**config.mk**
```make
export PLATFORM = asap7
export DESIGN_NAME = icache
export DESIGN_NICKNAME = d
export VERILOG_FILES = /design/src/rtl/cpu_types_pkg.sv /design/src/rtl/icache.sv
export SDC_FILE = /design/constraint.sdc
export NUM_CORES = 1
export LEC_CHECK = 0
export ABC_CLOCK_PERIOD_IN_PS = 710
export BUFFER_PORTS_ARGS = -buffer_cell BUFx4_ASAP7_75t_R
export CELL_PAD_IN_SITES_DETAIL_PLACEMENT = 0
export CELL_PAD_IN_SITES_GLOBAL_PLACEMENT = 1
export CORE_UTILIZATION = 46
export CORNER = WC
export CTS_BUF_LIST = BUFx4_ASAP7_75t_R BUFx8_ASAP7_75t_R
export CTS_CLUSTER_SIZE = 40
export DETAILED_ROUTE_END_ITERATION = 16
export MAX_ROUTING_LAYER = M5
export PLACE_DENSITY = 0.9
export SLEW_MARGIN = 20
export SYNTH_ARGS = -nofsm -noshare
export SYNTH_HDL_FRONTEND = slang
export SYNTH_SLANG_ARGS = --single-unit
export TNS_END_PERCENT = 100
```
**constraint.sdc**
```tcl
# times in ps, capacitances in fF
create_clock -name CLK -period 710 [get_ports CLK]
set_clock_uncertainty 15 [all_clocks]
set_input_delay 106.5 -clock CLK [delete_from_list [all_inputs] [get_ports CLK]]
set_output_delay 106.5 -clock CLK [all_outputs]
set_load 5 [all_outputs]
```
**src/rtl/cpu_types_pkg.sv**
```systemverilog
// Shared CPU types: machine word, instruction-cache address split and frame layout.
package cpu_types_pkg;

  localparam int unsigned WORD_W       = 32;
  localparam int unsigned ICACHE_SETS  = 16;
  localparam int unsigned ICACHE_IDX_W = 4;
  localparam int unsigned ICACHE_BYT_W = 2;
  localparam int unsigned ICACHE_TAG_W = WORD_W - ICACHE_IDX_W - ICACHE_BYT_W;

  typedef logic [WORD_W-1:0] word_t;

  // Fetch address split for the default cache geometry
  typedef struct packed {
    logic [ICACHE_TAG_W-1:0] tag;
    logic [ICACHE_IDX_W-1:0] idx;
    logic [ICACHE_BYT_W-1:0] bytoff;
  } icachef_t;

  // One direct-mapped frame for the default cache geometry
  typedef struct packed {
    logic                    valid;
    logic [ICACHE_TAG_W-1:0] tag;
    word_t                   data;
  } icache_frame_t;

endpackage

```
**src/rtl/icache.sv**
```systemverilog
// Direct-mapped read-only instruction cache: combinational hits, one-word line fills on miss.
module icache
  import cpu_types_pkg::*;
#(
  parameter int unsigned SETS = 16
) (
  input  logic        CLK,
  input  logic        nRST,
  input  logic        imemREN,
  input  logic [31:0] imemaddr,
  output logic        ihit,
  output logic [31:0] imemload,
  output logic        iREN,
  output logic [31:0] iaddr,
  input  logic        iwait,
  input  logic [31:0] iload
);

  localparam int unsigned IDX_W = $clog2(SETS);
  localparam int unsigned TAG_W = 30 - IDX_W;

  typedef enum logic {IDLE, FETCH} state_t;

  state_t             state_q, state_d;
  logic [29:0]        miss_addr_q, miss_addr_d;
  logic [SETS-1:0]    valid_q, valid_d;
  logic [TAG_W-1:0]   tag_q [SETS];
  word_t              data_q [SETS];

  logic               fill_en;
  logic               hit;
  logic [IDX_W-1:0]   req_idx, fill_idx;
  logic [TAG_W-1:0]   req_tag, fill_tag;
  logic               unused_offset;

  assign req_idx       = imemaddr[IDX_W+1:2];
  assign req_tag       = imemaddr[31:IDX_W+2];
  assign fill_idx      = miss_addr_q[IDX_W-1:0];
  assign fill_tag      = miss_addr_q[29:IDX_W];
  assign unused_offset = ^imemaddr[1:0];
  assign hit           = imemREN && valid_q[req_idx] && (tag_q[req_idx] == req_tag);

  // Control state, pending miss address and valid bits; all cleared by reset
  always_ff @(posedge CLK or negedge nRST) begin
    if (!nRST) begin
      state_q     <= IDLE;
      miss_addr_q <= '0;
      valid_q     <= '0;
    end else begin
      state_q     <= state_d;
      miss_addr_q <= miss_addr_d;
      valid_q     <= valid_d;
    end
  end

  // Tag and data storage are not reset; only valid bits gate their use
  always_ff @(posedge CLK) begin
    if (fill_en) begin
      tag_q[fill_idx]  <= fill_tag;
      data_q[fill_idx] <= iload;
    end
  end

  // Next-state, fill strobe and datapath/memory-side outputs
  always_comb begin
    state_d     = state_q;
    miss_addr_d = miss_addr_q;
    valid_d     = valid_q;
    fill_en     = 1'b0;
    ihit        = 1'b0;
    iREN        = 1'b0;
    imemload    = data_q[req_idx];
    iaddr       = {miss_addr_q, 2'b00};
    case (state_q)
      IDLE: begin
        ihit = hit;
        if (imemREN && !hit) begin
          miss_addr_d = imemaddr[31:2];
          state_d     = FETCH;
        end
      end
      FETCH: begin
        iREN = 1'b1;
        if (!iwait) begin
          fill_en           = 1'b1;
          valid_d[fill_idx] = 1'b1;
          state_d           = IDLE;
        end
      end
      default: state_d = IDLE;
    endcase
  end

endmodule
```
# Yosys cells after proc, flatten, opt, wreduce, memory -nomap -nowiden
# Memory sizes are Yosys's and may differ from the RTL's.
# Cells that the tools add are included.
[op_classes]
magnitude_cmp = 3
n_eq_ne = 1
mux = 13
n_bitwise = 3
reduce_logical = 7
[ops]
columns = ["op", "count"]
rows = [
  ["== test 26 bit", 1],
  ["bitwise OR 16 bit", 1],
  ["< comparator 4 x 5 -> 1 bit (second input constant)", 2],
  ["two-way mux 1 bit", 10],
  ["binary-select mux 1 bit (select 4 bit)", 1],
  ["demux 1 bit (select 4 bit)", 1],
  [">= comparator 4 x 1 -> 1 bit (second input constant)", 1],
  ["logical AND 1 bit", 4],
  ["AND reduction 2 bit", 2],
  ["NOT 1 bit", 2],
  ["case mux 1 bit (2 select lines)", 1],
  ["zero test 1 bit", 1],
]
[totals]
reg_bits = 47
ram_bits = 928
input_bits = 68
output_inout_bits = 66
elab_cells = 32
mem_count = 2
[mem_list]
columns = ["memory", "words", "width", "rd", "rd_ports_with_merged_regs", "wr", "line_no", "rtl"]
rows = [
  ["data_q", 16, 32, 1, 0, 1, "icache.sv:28", "word_t data_q [SETS];"],
  ["tag_q", 16, 26, 1, 0, 1, "icache.sv:27", "logic [TAG_W-1:0] tag_q [SETS];"],
]

# Longest topological paths before layout
# Gate-level depths: netlist of the first run.
[depth]
depth_word = 8
mapped_depth = 15
depth_no_buf = 9

# Worst setup path after synthesis of the first run
# Ideal clock, no wire load.
[synth_timing]
path_kind = "input to output"
from = "input port imemaddr[2]"
to = "output port ihit"
arrival_time_ps = 644.1
required_ps = 588.5
setup_slack_ps = -55.6
cell_stages = 12
n_path_buf = 4
path_cell_list = "BUFx6f > BUFx3 > BUFx3 > BUFx2 > AO21x1 > AOI21x1 > NAND2x1 > XNOR2x2 > OR4x1 > AOI22x1 > AND5x1 > AND5x1"
[synth_between]
elab_chain_len = 5
word_cells_on_any_way = 7
classes_between = "eq/ne: 1; mux: 3; reduce/logical: 2; memory: 1"
[synth_lines]
columns = ["element", "line_no", "rtl"]
rows = [
  ["from (decl)", "icache.sv:10", "input logic [31:0] imemaddr,"],
  ["branches (longest 3 deep; another with memory (16 x 26 bit))", "n/a", ""],
  ["logical AND 1 bit (*)", "icache.sv:41", "assign hit = imemREN && valid_q[req_idx] && (tag_q[req_idx] == req_tag);"],
  ["two-way mux 1 bit (*)", "icache.sv:74", "case (state_q)"],
  ["to (decl)", "icache.sv:11", "output logic ihit,"],
]
# Every way passes the cells marked *. The select of a mux whose other input is x is not followed.

# Worst setup path after layout of the first run
[layout_timing]
from = "memory tag_q[11][5] in the netlist's numbering"
to = "output port ihit"
[layout_between]
elab_chain_len = 4
[layout_lines]
columns = ["element", "line_no"]
rows = [
  ["from (decl)", "icache.sv:27"],
  ["memory (16 x 26 bit)", "n/a"],
  ["== test 26 bit", "icache.sv:41"],
  ["logical AND 1 bit", "icache.sv:41"],
  ["two-way mux 1 bit", "icache.sv:74"],
]
# No other way between the ends.

==> results of run 1 <==
[path summary, 6_finish.rpt]
kind | startpoint | end | slack [ps] | cells past startpoint
setup / recovery | tag_q[11][5] | ihit | -97 | 10
hold / removal | iwait | state_q | 14 | 3
setup reg to reg | tag_q[1][7] | miss_addr_q[26] | 4 | 12
hold reg to reg | tag_q[6][23] | tag_q[6][23] | 65 | 1
max in group asynchronous | nRST | valid_q[6] | 496 | 5
min in group asynchronous | nRST | miss_addr_q[28] | 26 | 4
[synth_stat cells, types with 10 or more instances]
cell         number  area, um^2
OAI22x1          30       4.374
AO21x1          900       78.73
OA211x2         330       38.49
OR3x1           109       9.535
DFFASRHQNx1      47       17.82
OA21x2          467       47.66
INVx1           425       18.59
AO22x1           29       3.805
NAND2x1         689       60.27
NOR2x1          347       30.36
AOI21x1          14       1.633
AND2x2          192       16.80
AOI22x1          13       1.895
XNOR2x2          16       2.566
OR2x2            12       1.050
OAI21x1          23       2.683
AND3x1          216       18.90
AO32x1           10       1.166
DFFHQNx1        928       270.6
BUFx3            12       1.050
OR4x1            19       1.939
BUFx2           473       34.48
AND4x1           14       1.429
[what timing repair did]
action,CTS,global route
setup buffers,2,21
gates resized for setup,53,68
pin swaps,5,24
hold buffers,60,3
cloned,0,14
endpoints found under the setup margin,33,33
endpoints found under the hold margin,332,6
[routing by layer]
metal,up-vias,GRT usage [%],part of all wire (%)
M4,293,2.863,13
M1,18380,-,-
M3,3470,24.31,48
M2,27196,28.80,37
M5,0,1.837,2.0
M7,-,-,0
M6,0,-,0
[worst max-delay path, cell delays in order, from the launching register on]
cell and delay [ps]:
DFFHQNx1 87, NAND2x1 18, OA211x2 55, OR3x1 51, AND4x1 30, OR4x1 71, AO21x1 44, NOR3x1 17
AND5x1 65, AND5x2 63, BUFx6f 34
[power by group]
part           total [uW]  switching, uW  internal (uW)
logic                1970            803           1160
clock network        1080            461            619
registers            2780            352           2420
total                5830           1620           4200
[through the flow]
| step | area [um^2] | utilization, % | worst slack (ps) | total power (uW) | instances |
|---|---|---|---|---|---|
| floorplan | 678.3 | - | -9.801 | 4500 | 5415 |
| global placement | 691.8 | 47.53 | -77.41 | 4719 | 5709 |
| detailed placement | 691.8 | 47.53 | -81.53 | 4743 | 5709 |
| CTS | 729.2 | 50.10 | -106.6 | 5803 | 5975 |
| global route | 736.3 | 50.59 | -118.7 | 5997 | 6015 |
| finish | 736.3 | 50.59 | -97.11 | 5828 | 6015 |
[area by class of cell]
cell class              count  area [um^2]
flip-flops and latches    975        288.4
repair buffers            533        54.78
inverters                 426        18.84
fillers                  6984        719.2
multi-input cells        3475        330.6
clock inverters            22        2.041
clock buffers             182        29.22
tie cells                  49        2.143
well taps                 353        10.29
[flip-flops by register name (all words and copies together) (netlist names)]
name         cells
miss_addr_q     30
valid_q         16
tag_q          416
state_q          1
data_q         512
[cell families (layout without fill, tap and decap cells)]
family / count (synthesis) / after routing / share of synthesized area, %
simple gates: 1619 / 1619 / 21.25
xor+xnor: 16 / 16 / 0.3809
compound gates: 1840 / 1840 / 27.40
other cells: 2 / 49 / 0.01298
buf+inv: 916 / 1163 / 8.150
flops: 975 / 975 / 42.81
==> results.toml, run 1 <==
[placement]
io_buffers = 129
place.gp.congestion = 0.6820
hpwl_mm = 10.41

[synthesis]
yosysWarnings = 1
synth_cells = 5368
postSynthAreaPerCell_um2 = 0.1255
syn_area_um2 = 673.7
synthArstFlopShare_pct = 4.821
ys_ff_latch = 975
synth_cell_type_count = 39
synth_ff_type = "DFFHQNx1"
synth_seq_area_share_pct = 42.81

[floorplanning]
initial_core_util_pct = 46.29
core_area_um2 = 1455
die_h_um = 40.27
ios = 134
fp.dieW_um = 40.27
num_rows = 141
dieArea_um2 = 1622

[final_layout]
fin_nets = 5645
drive_gt1_share_pct = 31.28
area_delta_synth_final_pct = 9.284
layout_common_cells = "928 x DFFHQNx1, 900 x AO21x1, 689 x NAND2x1, 467 x OA21x2, 422 x INVx1"
final_common_cell = "DFFHQNx1"
diodes = 0

[sta]
post-route-min-period_ps = 807.1
rsz0062_at_grt = "true"
finalWorstSetupSlack_ps = -97.11
worst_pin_slew_ps = 245.0
hold_slack_ps = 13.75
fmaxAchievable_mhz = 1239
relSlewSlack_pct = 23.45
final.setup.tns_ps = -101.8
period_share_pct = 113.7
final_hold_viol_count = 0
setup_violations = 3
drv_slew = 0

[detailed_routing]
num_vias = 49339
drtIter0Drc = 1222
routed_wirelength_mm = 16.76
antenna_left = 0
first_pass_iters = 5
vias_per_cell = 8.203
wl_m2_mm = 6.130
drc_errors = 0
post_drt_wl_per_cell_um = 2.786
m3_length_mm = 8.080
dr_wl_m4_mm = 2.212

[power_and_ir_drop]
power.density_nw_per_um2 = 7915
worst_ir_drop_vdd_v = 0.004071
leakage_uw = 8.509

[setup_path]
arrival_ps = 686
worst-endpoint-required_ps = 589
crit_type = "reg -> out"
cp-end-kind = "output pin"
start_kind = "flip-flop"
critPathMaxFanout = 2

[clock_tree]
htreeDepth = 3
clk_latency_ps = 151
clk_pin_slew_worst_paths_ps = 22
numCtsBuffers = 117
clk_root_buffer_cell = "BUFx8"
cts_buffer_depth = 3
cts_tree = "built"
cts.sinks = 975

[worst_hold_path]
worstHoldPathType = "in -> reg"

[global_route]
grt-ovfl-total = 0
grt_pass1_wl_mm = 24.33
grt_max_degree = 73
grt_pass1_vias = 42562
gr-usage-all-layers_pct = 15.47

[flow_run]
maxCapViolations = 0

[run_status]
status = "complete, but fails checks"
violations = "setup timing"
Power figures use the tool's default switching activity.
==> run 2: changes to the inputs <==
--- a/config.mk
+++ b/config.mk
@@ -9,6 +9,7 @@
 export BUFFER_PORTS_ARGS = -buffer_cell BUFx4_ASAP7_75t_R
 export CELL_PAD_IN_SITES_DETAIL_PLACEMENT = 0
 export CELL_PAD_IN_SITES_GLOBAL_PLACEMENT = 1
+export CORE_MARGIN = 1.5
 export CORE_UTILIZATION = 46
 export CORNER = WC
 export CTS_BUF_LIST = BUFx4_ASAP7_75t_R BUFx8_ASAP7_75t_R
@@ -16,7 +17,6 @@
 export DETAILED_ROUTE_END_ITERATION = 16
 export MAX_ROUTING_LAYER = M5
 export PLACE_DENSITY = 0.9
-export SLEW_MARGIN = 20
 export SYNTH_ARGS = -nofsm -noshare
 export SYNTH_HDL_FRONTEND = slang
 export SYNTH_SLANG_ARGS = --single-unit
==> run 2 against run 1 <==
The run still ends with setup timing unresolved. Die area is 5.0% higher. Routed wire length is 0.35% lower. Global-route usage is 0.72 points lower. Cell area is 0.53% lower. Sequential cell count stayed put. Via count is 0.17% higher. Non-clock buffer count is 21 lower. Utilization is 0.27 points lower. Sequential share of layout area is 0.21 points higher. Critical path depth stayed put. Worst hold slack better by 2.7 ps. Critical path type unchanged. Largest cell class unchanged. Highest routed layer unchanged.
==> results.toml, run 2 (synthesis results as in run 1) <==
[detailed_routing]
drtIter0Drc = 1068
antenna_left = 0
post_drt_wl_per_cell_um = 2.780
vias_per_cell = 8.229
num_vias = 49422
routed_wirelength_mm = 16.70
first_pass_iters = 6
drc_errors = 0

[global_route]
grt_busiest_layer = "M2"
grtUsagem4_pct = 2.851
gr-usage-all-layers_pct = 14.76
grt_max_degree = 97
grt_pass1_vias = 42643
gr-usage-m3_pct = 22.65
grt_pass1_wl_mm = 24.58
grt-ovfl-total = 0
use_m2_pct = 27.96

[clock_tree]
cts_buffer_depth = 3
cts.sinks = 975
numCtsBuffers = 116
cts_tree = "built"
clk_root_buffer_cell = "BUFx8"
htreeDepth = 3
clk_latency_ps = 153
clk_pin_slew_worst_paths_ps = 24

[setup_path]
arrival_ps = 696
worst-path-buf-inv = 1
cpPeakStageDelay_ps = 88
crit_type = "reg -> out"
critPathMaxFanout = 2
rr_startpoint = "tag_q[1][7]"
start_kind = "flip-flop"
crit_chain = "NAND2x1 -> OA211x2 -> OR3x1 -> AND4x1 -> OR4x1 -> AO21x1 -> NOR3x1 -> AND5x1 -> AND5x2 -> BUFx6f"
crit_family = "simple AND/OR/NAND/NOR gates"
worst-endpoint-required_ps = 589
cp_slowest_cell = "DFFHQNx1"
startpoint = "tag_q[1][5]"
cp-end-kind = "output pin"

[placement]
place_worst_setup_slack_ps = -82.94
dp_cells = 5715
place.gp.congestion = 0.6662
io_buffers = 129
hpwl_mm = 10.26

[power_and_ir_drop]
leakage_uw = 8.408
power.density_nw_per_um2 = 8000
worst_ir_drop_vdd_v = 0.004111
total_power_uw = 5859

[floorplanning]
initial_core_util_pct = 46.29
core_area_um2 = 1455
num_rows = 141
dieArea_um2 = 1703
ios = 134
die_h_um = 41.27
fp.dieW_um = 41.27

[final_layout]
area_delta_synth_final_pct = 8.699
filler_cell_count = 7030
regMostFlops = "data_q"
diodes = 0
layout_common_cells = "928 x DFFHQNx1, 900 x AO21x1, 689 x NAND2x1, 467 x OA21x2, 422 x INVx1"
drive_gt1_share_pct = 31.17
reg_top3 = "data_q x512, tag_q x416, miss_addr_q x30"
largest_reg_flops = 512
final_common_cell = "DFFHQNx1"
final_cell_count_no_fill = 6006
fin_util_pct = 50.32
fin_nets = 5623

[run_status]
status = "complete, but fails checks"
violations = "setup timing"

[sta]
worst_pin_slew_ps = 269.1
post-route-min-period_ps = 817.5
final_hold_viol_count = 0
finalWorstSetupSlack_ps = -107.5
rsz0062_at_grt = "true"
hold_slack_ps = 16.45
period_share_pct = 115.1
fmaxAchievable_mhz = 1223
setup_violations = 4
drv_slew = 0
relSlewSlack_pct = 15.92

[flow_run]
maxCapViolations = 0

[worst_hold_path]
worstHoldStart = "iwait"
worstHoldPathType = "in -> reg"
==> run 2: power by group <==
part | internal [uW] | switching (uW)
registers | 2420 | 354
clock network | 652 | 467
logic | 1150 | 799
==> run 2: worst register-to-register path, stage delays in order, from the launching register on <==
cell and delay [ps]:
DFFHQNx1 87, NAND2x1 18, OA211x2 55, AO21x1 43, BUFx3 33, OA211x2 47, OR5x1 69, OR5x1 73
OR3x1 59, OA31x2 56, BUFx6f 50, OAI22x1 32
==> run 2: through the flow <==
step | area (um^2) | TNS (ps)
2_1_floorplan | 678.3 | -9.801
3_3_place_gp | 691.9 | -3672
3_5_place_dp | 691.9 | -3734
4_1_cts | 730.6 | -105.9
5_1_grt | 732.4 | -132.7
6_report | 732.4 | -133.4
==> run 2: final timing paths <==
path,slack [ps],to,cells after the start
max,-107,ihit,10
min,16,state_q,3
max reg2reg,30,miss_addr_q[13],11
min reg2reg,64,tag_q[4][23],1
max in group asynchronous,477,valid_q[3],5
min in group asynchronous,22,miss_addr_q[21],4
==> run 2: layout make-up <==
class / count / area (um^2) / area share [%]
clock inverters: 21 / 1.837 / 0.2508
flip-flops and latches: 975 / 288.4 / 39.38
well taps: 353 / 10.29 / 1.406
tie cells: 49 / 2.143 / 0.2927
multi-input cells: 3475 / 330.6 / 45.14
clock buffers: 195 / 30.84 / 4.211
inverters: 426 / 18.84 / 2.572
repair buffers: 512 / 49.43 / 6.749
==> run 2: what timing repair did <==
action | 4_1_cts | 5_1_grt
hold endpoints to repair | 322 | 0
hold buffers | 62 | 0
resized for setup | 44 | 27
pin swaps | 12 | 3
endpoints found under the setup margin | 33 | 32
gates cloned | 0 | 2
setup buffers | 8 | 3
==> run 2: routing by layer <==
layer | wire length, um | vias up
M4 | 2212 | 355
M6 | 0 | 0
M2 | 6243 | 27242
M7 | 0 | -
M5 | 368 | 0
M1 | - | 18349
M3 | 7873 | 3476
==> run 3: changes to the inputs <==
--- a/config.mk
+++ b/config.mk
@@ -10,13 +10,12 @@
 export CELL_PAD_IN_SITES_DETAIL_PLACEMENT = 0
 export CELL_PAD_IN_SITES_GLOBAL_PLACEMENT = 1
 export CORE_MARGIN = 1.5
-export CORE_UTILIZATION = 46
+export CORE_UTILIZATION = 45
 export CORNER = WC
-export CTS_BUF_LIST = BUFx4_ASAP7_75t_R BUFx8_ASAP7_75t_R
 export CTS_CLUSTER_SIZE = 40
 export DETAILED_ROUTE_END_ITERATION = 16
 export MAX_ROUTING_LAYER = M5
-export PLACE_DENSITY = 0.9
+export PLACE_DENSITY = 0.89
 export SYNTH_ARGS = -nofsm -noshare
 export SYNTH_HDL_FRONTEND = slang
 export SYNTH_SLANG_ARGS = --single-unit
==> run 3 against run 2 <==
The run still ends with setup timing unresolved. Highest routed layer unchanged. Sequential cell count did not move. Critical path type unchanged. Sequential share of layout area up 0.39 points. Combinational power about the same. Routed wire length decreased by 0.34%. Final cell count shrank 2.0%. Cell area decreased by 0.97%. Critical path depth did not move. Register-to-register slack got worse by 18 ps. Critical endpoint unchanged.
==> results.toml, run 3 (synthesis results as in run 1) <==
[run_status]
status = "complete, but fails checks"
violations = "setup timing"

[final_layout]
diodes = 0
layout_common_cells = "928 x DFFHQNx1, 900 x AO21x1, 687 x NAND2x1, 467 x OA21x2, 422 x INVx1"
final_common_cell = "DFFHQNx1"
area_delta_synth_final_pct = 7.641
fin_nets = 5555
drive_gt1_share_pct = 29.69
largest_reg_flops = 512
regMostFlops = "data_q"
reg_top3 = "data_q x512, tag_q x416, miss_addr_q x30"

[global_route]
grt_pass1_vias = 41999
grt_pass1_wl_mm = 24.38
gr-usage-all-layers_pct = 14.22
grt-ovfl-total = 0
grt_max_degree = 79

[detailed_routing]
num_vias = 48527
routed_wirelength_mm = 16.64
first_pass_iters = 4
antenna_left = 0
vias_per_cell = 8.243
drc_errors = 0
post_drt_wl_per_cell_um = 2.827
drtIter0Drc = 1227

[placement]
place_worst_setup_slack_ps = -85.05
hpwl_mm = 10.28
place.gp.congestion = 0.6466
io_buffers = 129

[sta]
final.setup.tns_ps = -110.2
setup_violations = 1
finalWorstSetupSlack_ps = -110.2
relSlewSlack_pct = 15.84
final_hold_viol_count = 0
fmaxAchievable_mhz = 1219
worst_pin_slew_ps = 269.3
drv_slew = 0
rsz0062_at_grt = "true"
period_share_pct = 115.5
post-route-min-period_ps = 820.2

[setup_path]
reg2reg_depth = 11
crit_type = "reg -> out"
start_kind = "flip-flop"
crit_end = "ihit"
reg2reg_to = "miss_addr_q[3]"
cp-end-kind = "output pin"
worst-endpoint-required_ps = 589
critPathMaxFanout = 2
regToRegSetupSlack_ps = 13
startpoint = "tag_q[3][5]"
arrival_ps = 699
rr_startpoint = "tag_q[1][7]"

[clock_tree]
cts.sinks = 975
clk_root_buffer_cell = "BUFx8"
clk_latency_ps = 158
numCtsBuffers = 53
cts_buffer_depth = 3
htreeDepth = 2
clk_pin_slew_worst_paths_ps = 27
cts_tree = "built"

[power_and_ir_drop]
worst_ir_drop_vdd_v = 0.002981
leakage_uw = 8.345
power.density_nw_per_um2 = 7872

[flow_run]
maxCapViolations = 0

[floorplanning]
die_h_um = 41.69
initial_core_util_pct = 45.45
fp.dieW_um = 41.69
num_rows = 142
core_area_um2 = 1482
dieArea_um2 = 1738
ios = 134

[worst_hold_path]
worstHoldStart = "imemaddr[24]"
worstHoldPathType = "in -> reg"
## run 3: cell count changes in the layout (fill, tap and decap cells not counted), sizes merged
| cell | change |
|---|---|
| BUF | -116 |
| INV | -6 |
## run 3: worst min path at each step
stage | end | slack, ps | cells after the start
floorplan | tag_q[5][23] | 60 | 1
global placement | tag_q[5][23] | 63 | 1
detailed placement | tag_q[5][23] | 63 | 1
CTS | miss_addr_q[22] | 0.4 | 4
global route | miss_addr_q[15] | 2 | 4
finish | miss_addr_q[22] | 12 | 4
## run 3: layout make-up
type	instances	area, um^2
Fill cell	7100	757.2
Multi-Input combinational cell	3475	330.7
Sequential cell	975	288.4
Timing Repair Buffer	507	51.21
Clock buffer	84	22.00
Inverter	426	18.84
Tap cell	356	10.38
Tie cell	49	2.143
Clock inverter	15	1.560
## run 3: timing repair
item,CTS,global route
hold buffers,67,0
hold endpoints to repair,396,0
pin swaps,15,15
cloned,0,9
endpoints found under the setup margin,33,33
setup buffers,8,10
## run 3: power breakdown
part / total [uW] / internal, uW / switching (uW)
clock network: 971 / 517 / 453
registers: 2780 / 2420 / 354
logic: 1960 / 1150 / 798
## run 3: critical path: stages (launching register included)
cell	delay, ps
DFFHQNx1	88
NAND2x1	17
OA211x2	53
OR3x1	50
AND4x1	29
OR4x1	76
AO21x1	46
NOR3x1	21
AND5x1	67
AND5x2	57
BUFx6f	33
## run 3: per-layer routing
layer	GRT usage [%]	routed length, um	vias up	share of wire [%]
M1	-	-	18159	-
M2	26.66	6205	26907	37
M3	22.66	8059	3225	48
M4	2.259	2093	236	13
M5	1.385	282	0	1.7
M6	-	0	0	0
M7	-	0	-	0
## run 3: per-stage QoR
stage | utilization, % | total power [uW] | hold WS (ps) | area [um^2] | std cells
after floorplan | - | 4500 | 59.72 | 678.3 | 5415
after global placement | 46.60 | 4718 | 63.29 | 690.8 | 5695
after detailed placement | 46.60 | 4739 | 62.65 | 690.8 | 5695
after CTS | 48.70 | 5694 | 0.3984 | 721.9 | 5869
after global routing | 48.92 | 5875 | 1.905 | 725.2 | 5887
final | 48.92 | 5709 | 11.56 | 725.2 | 5887
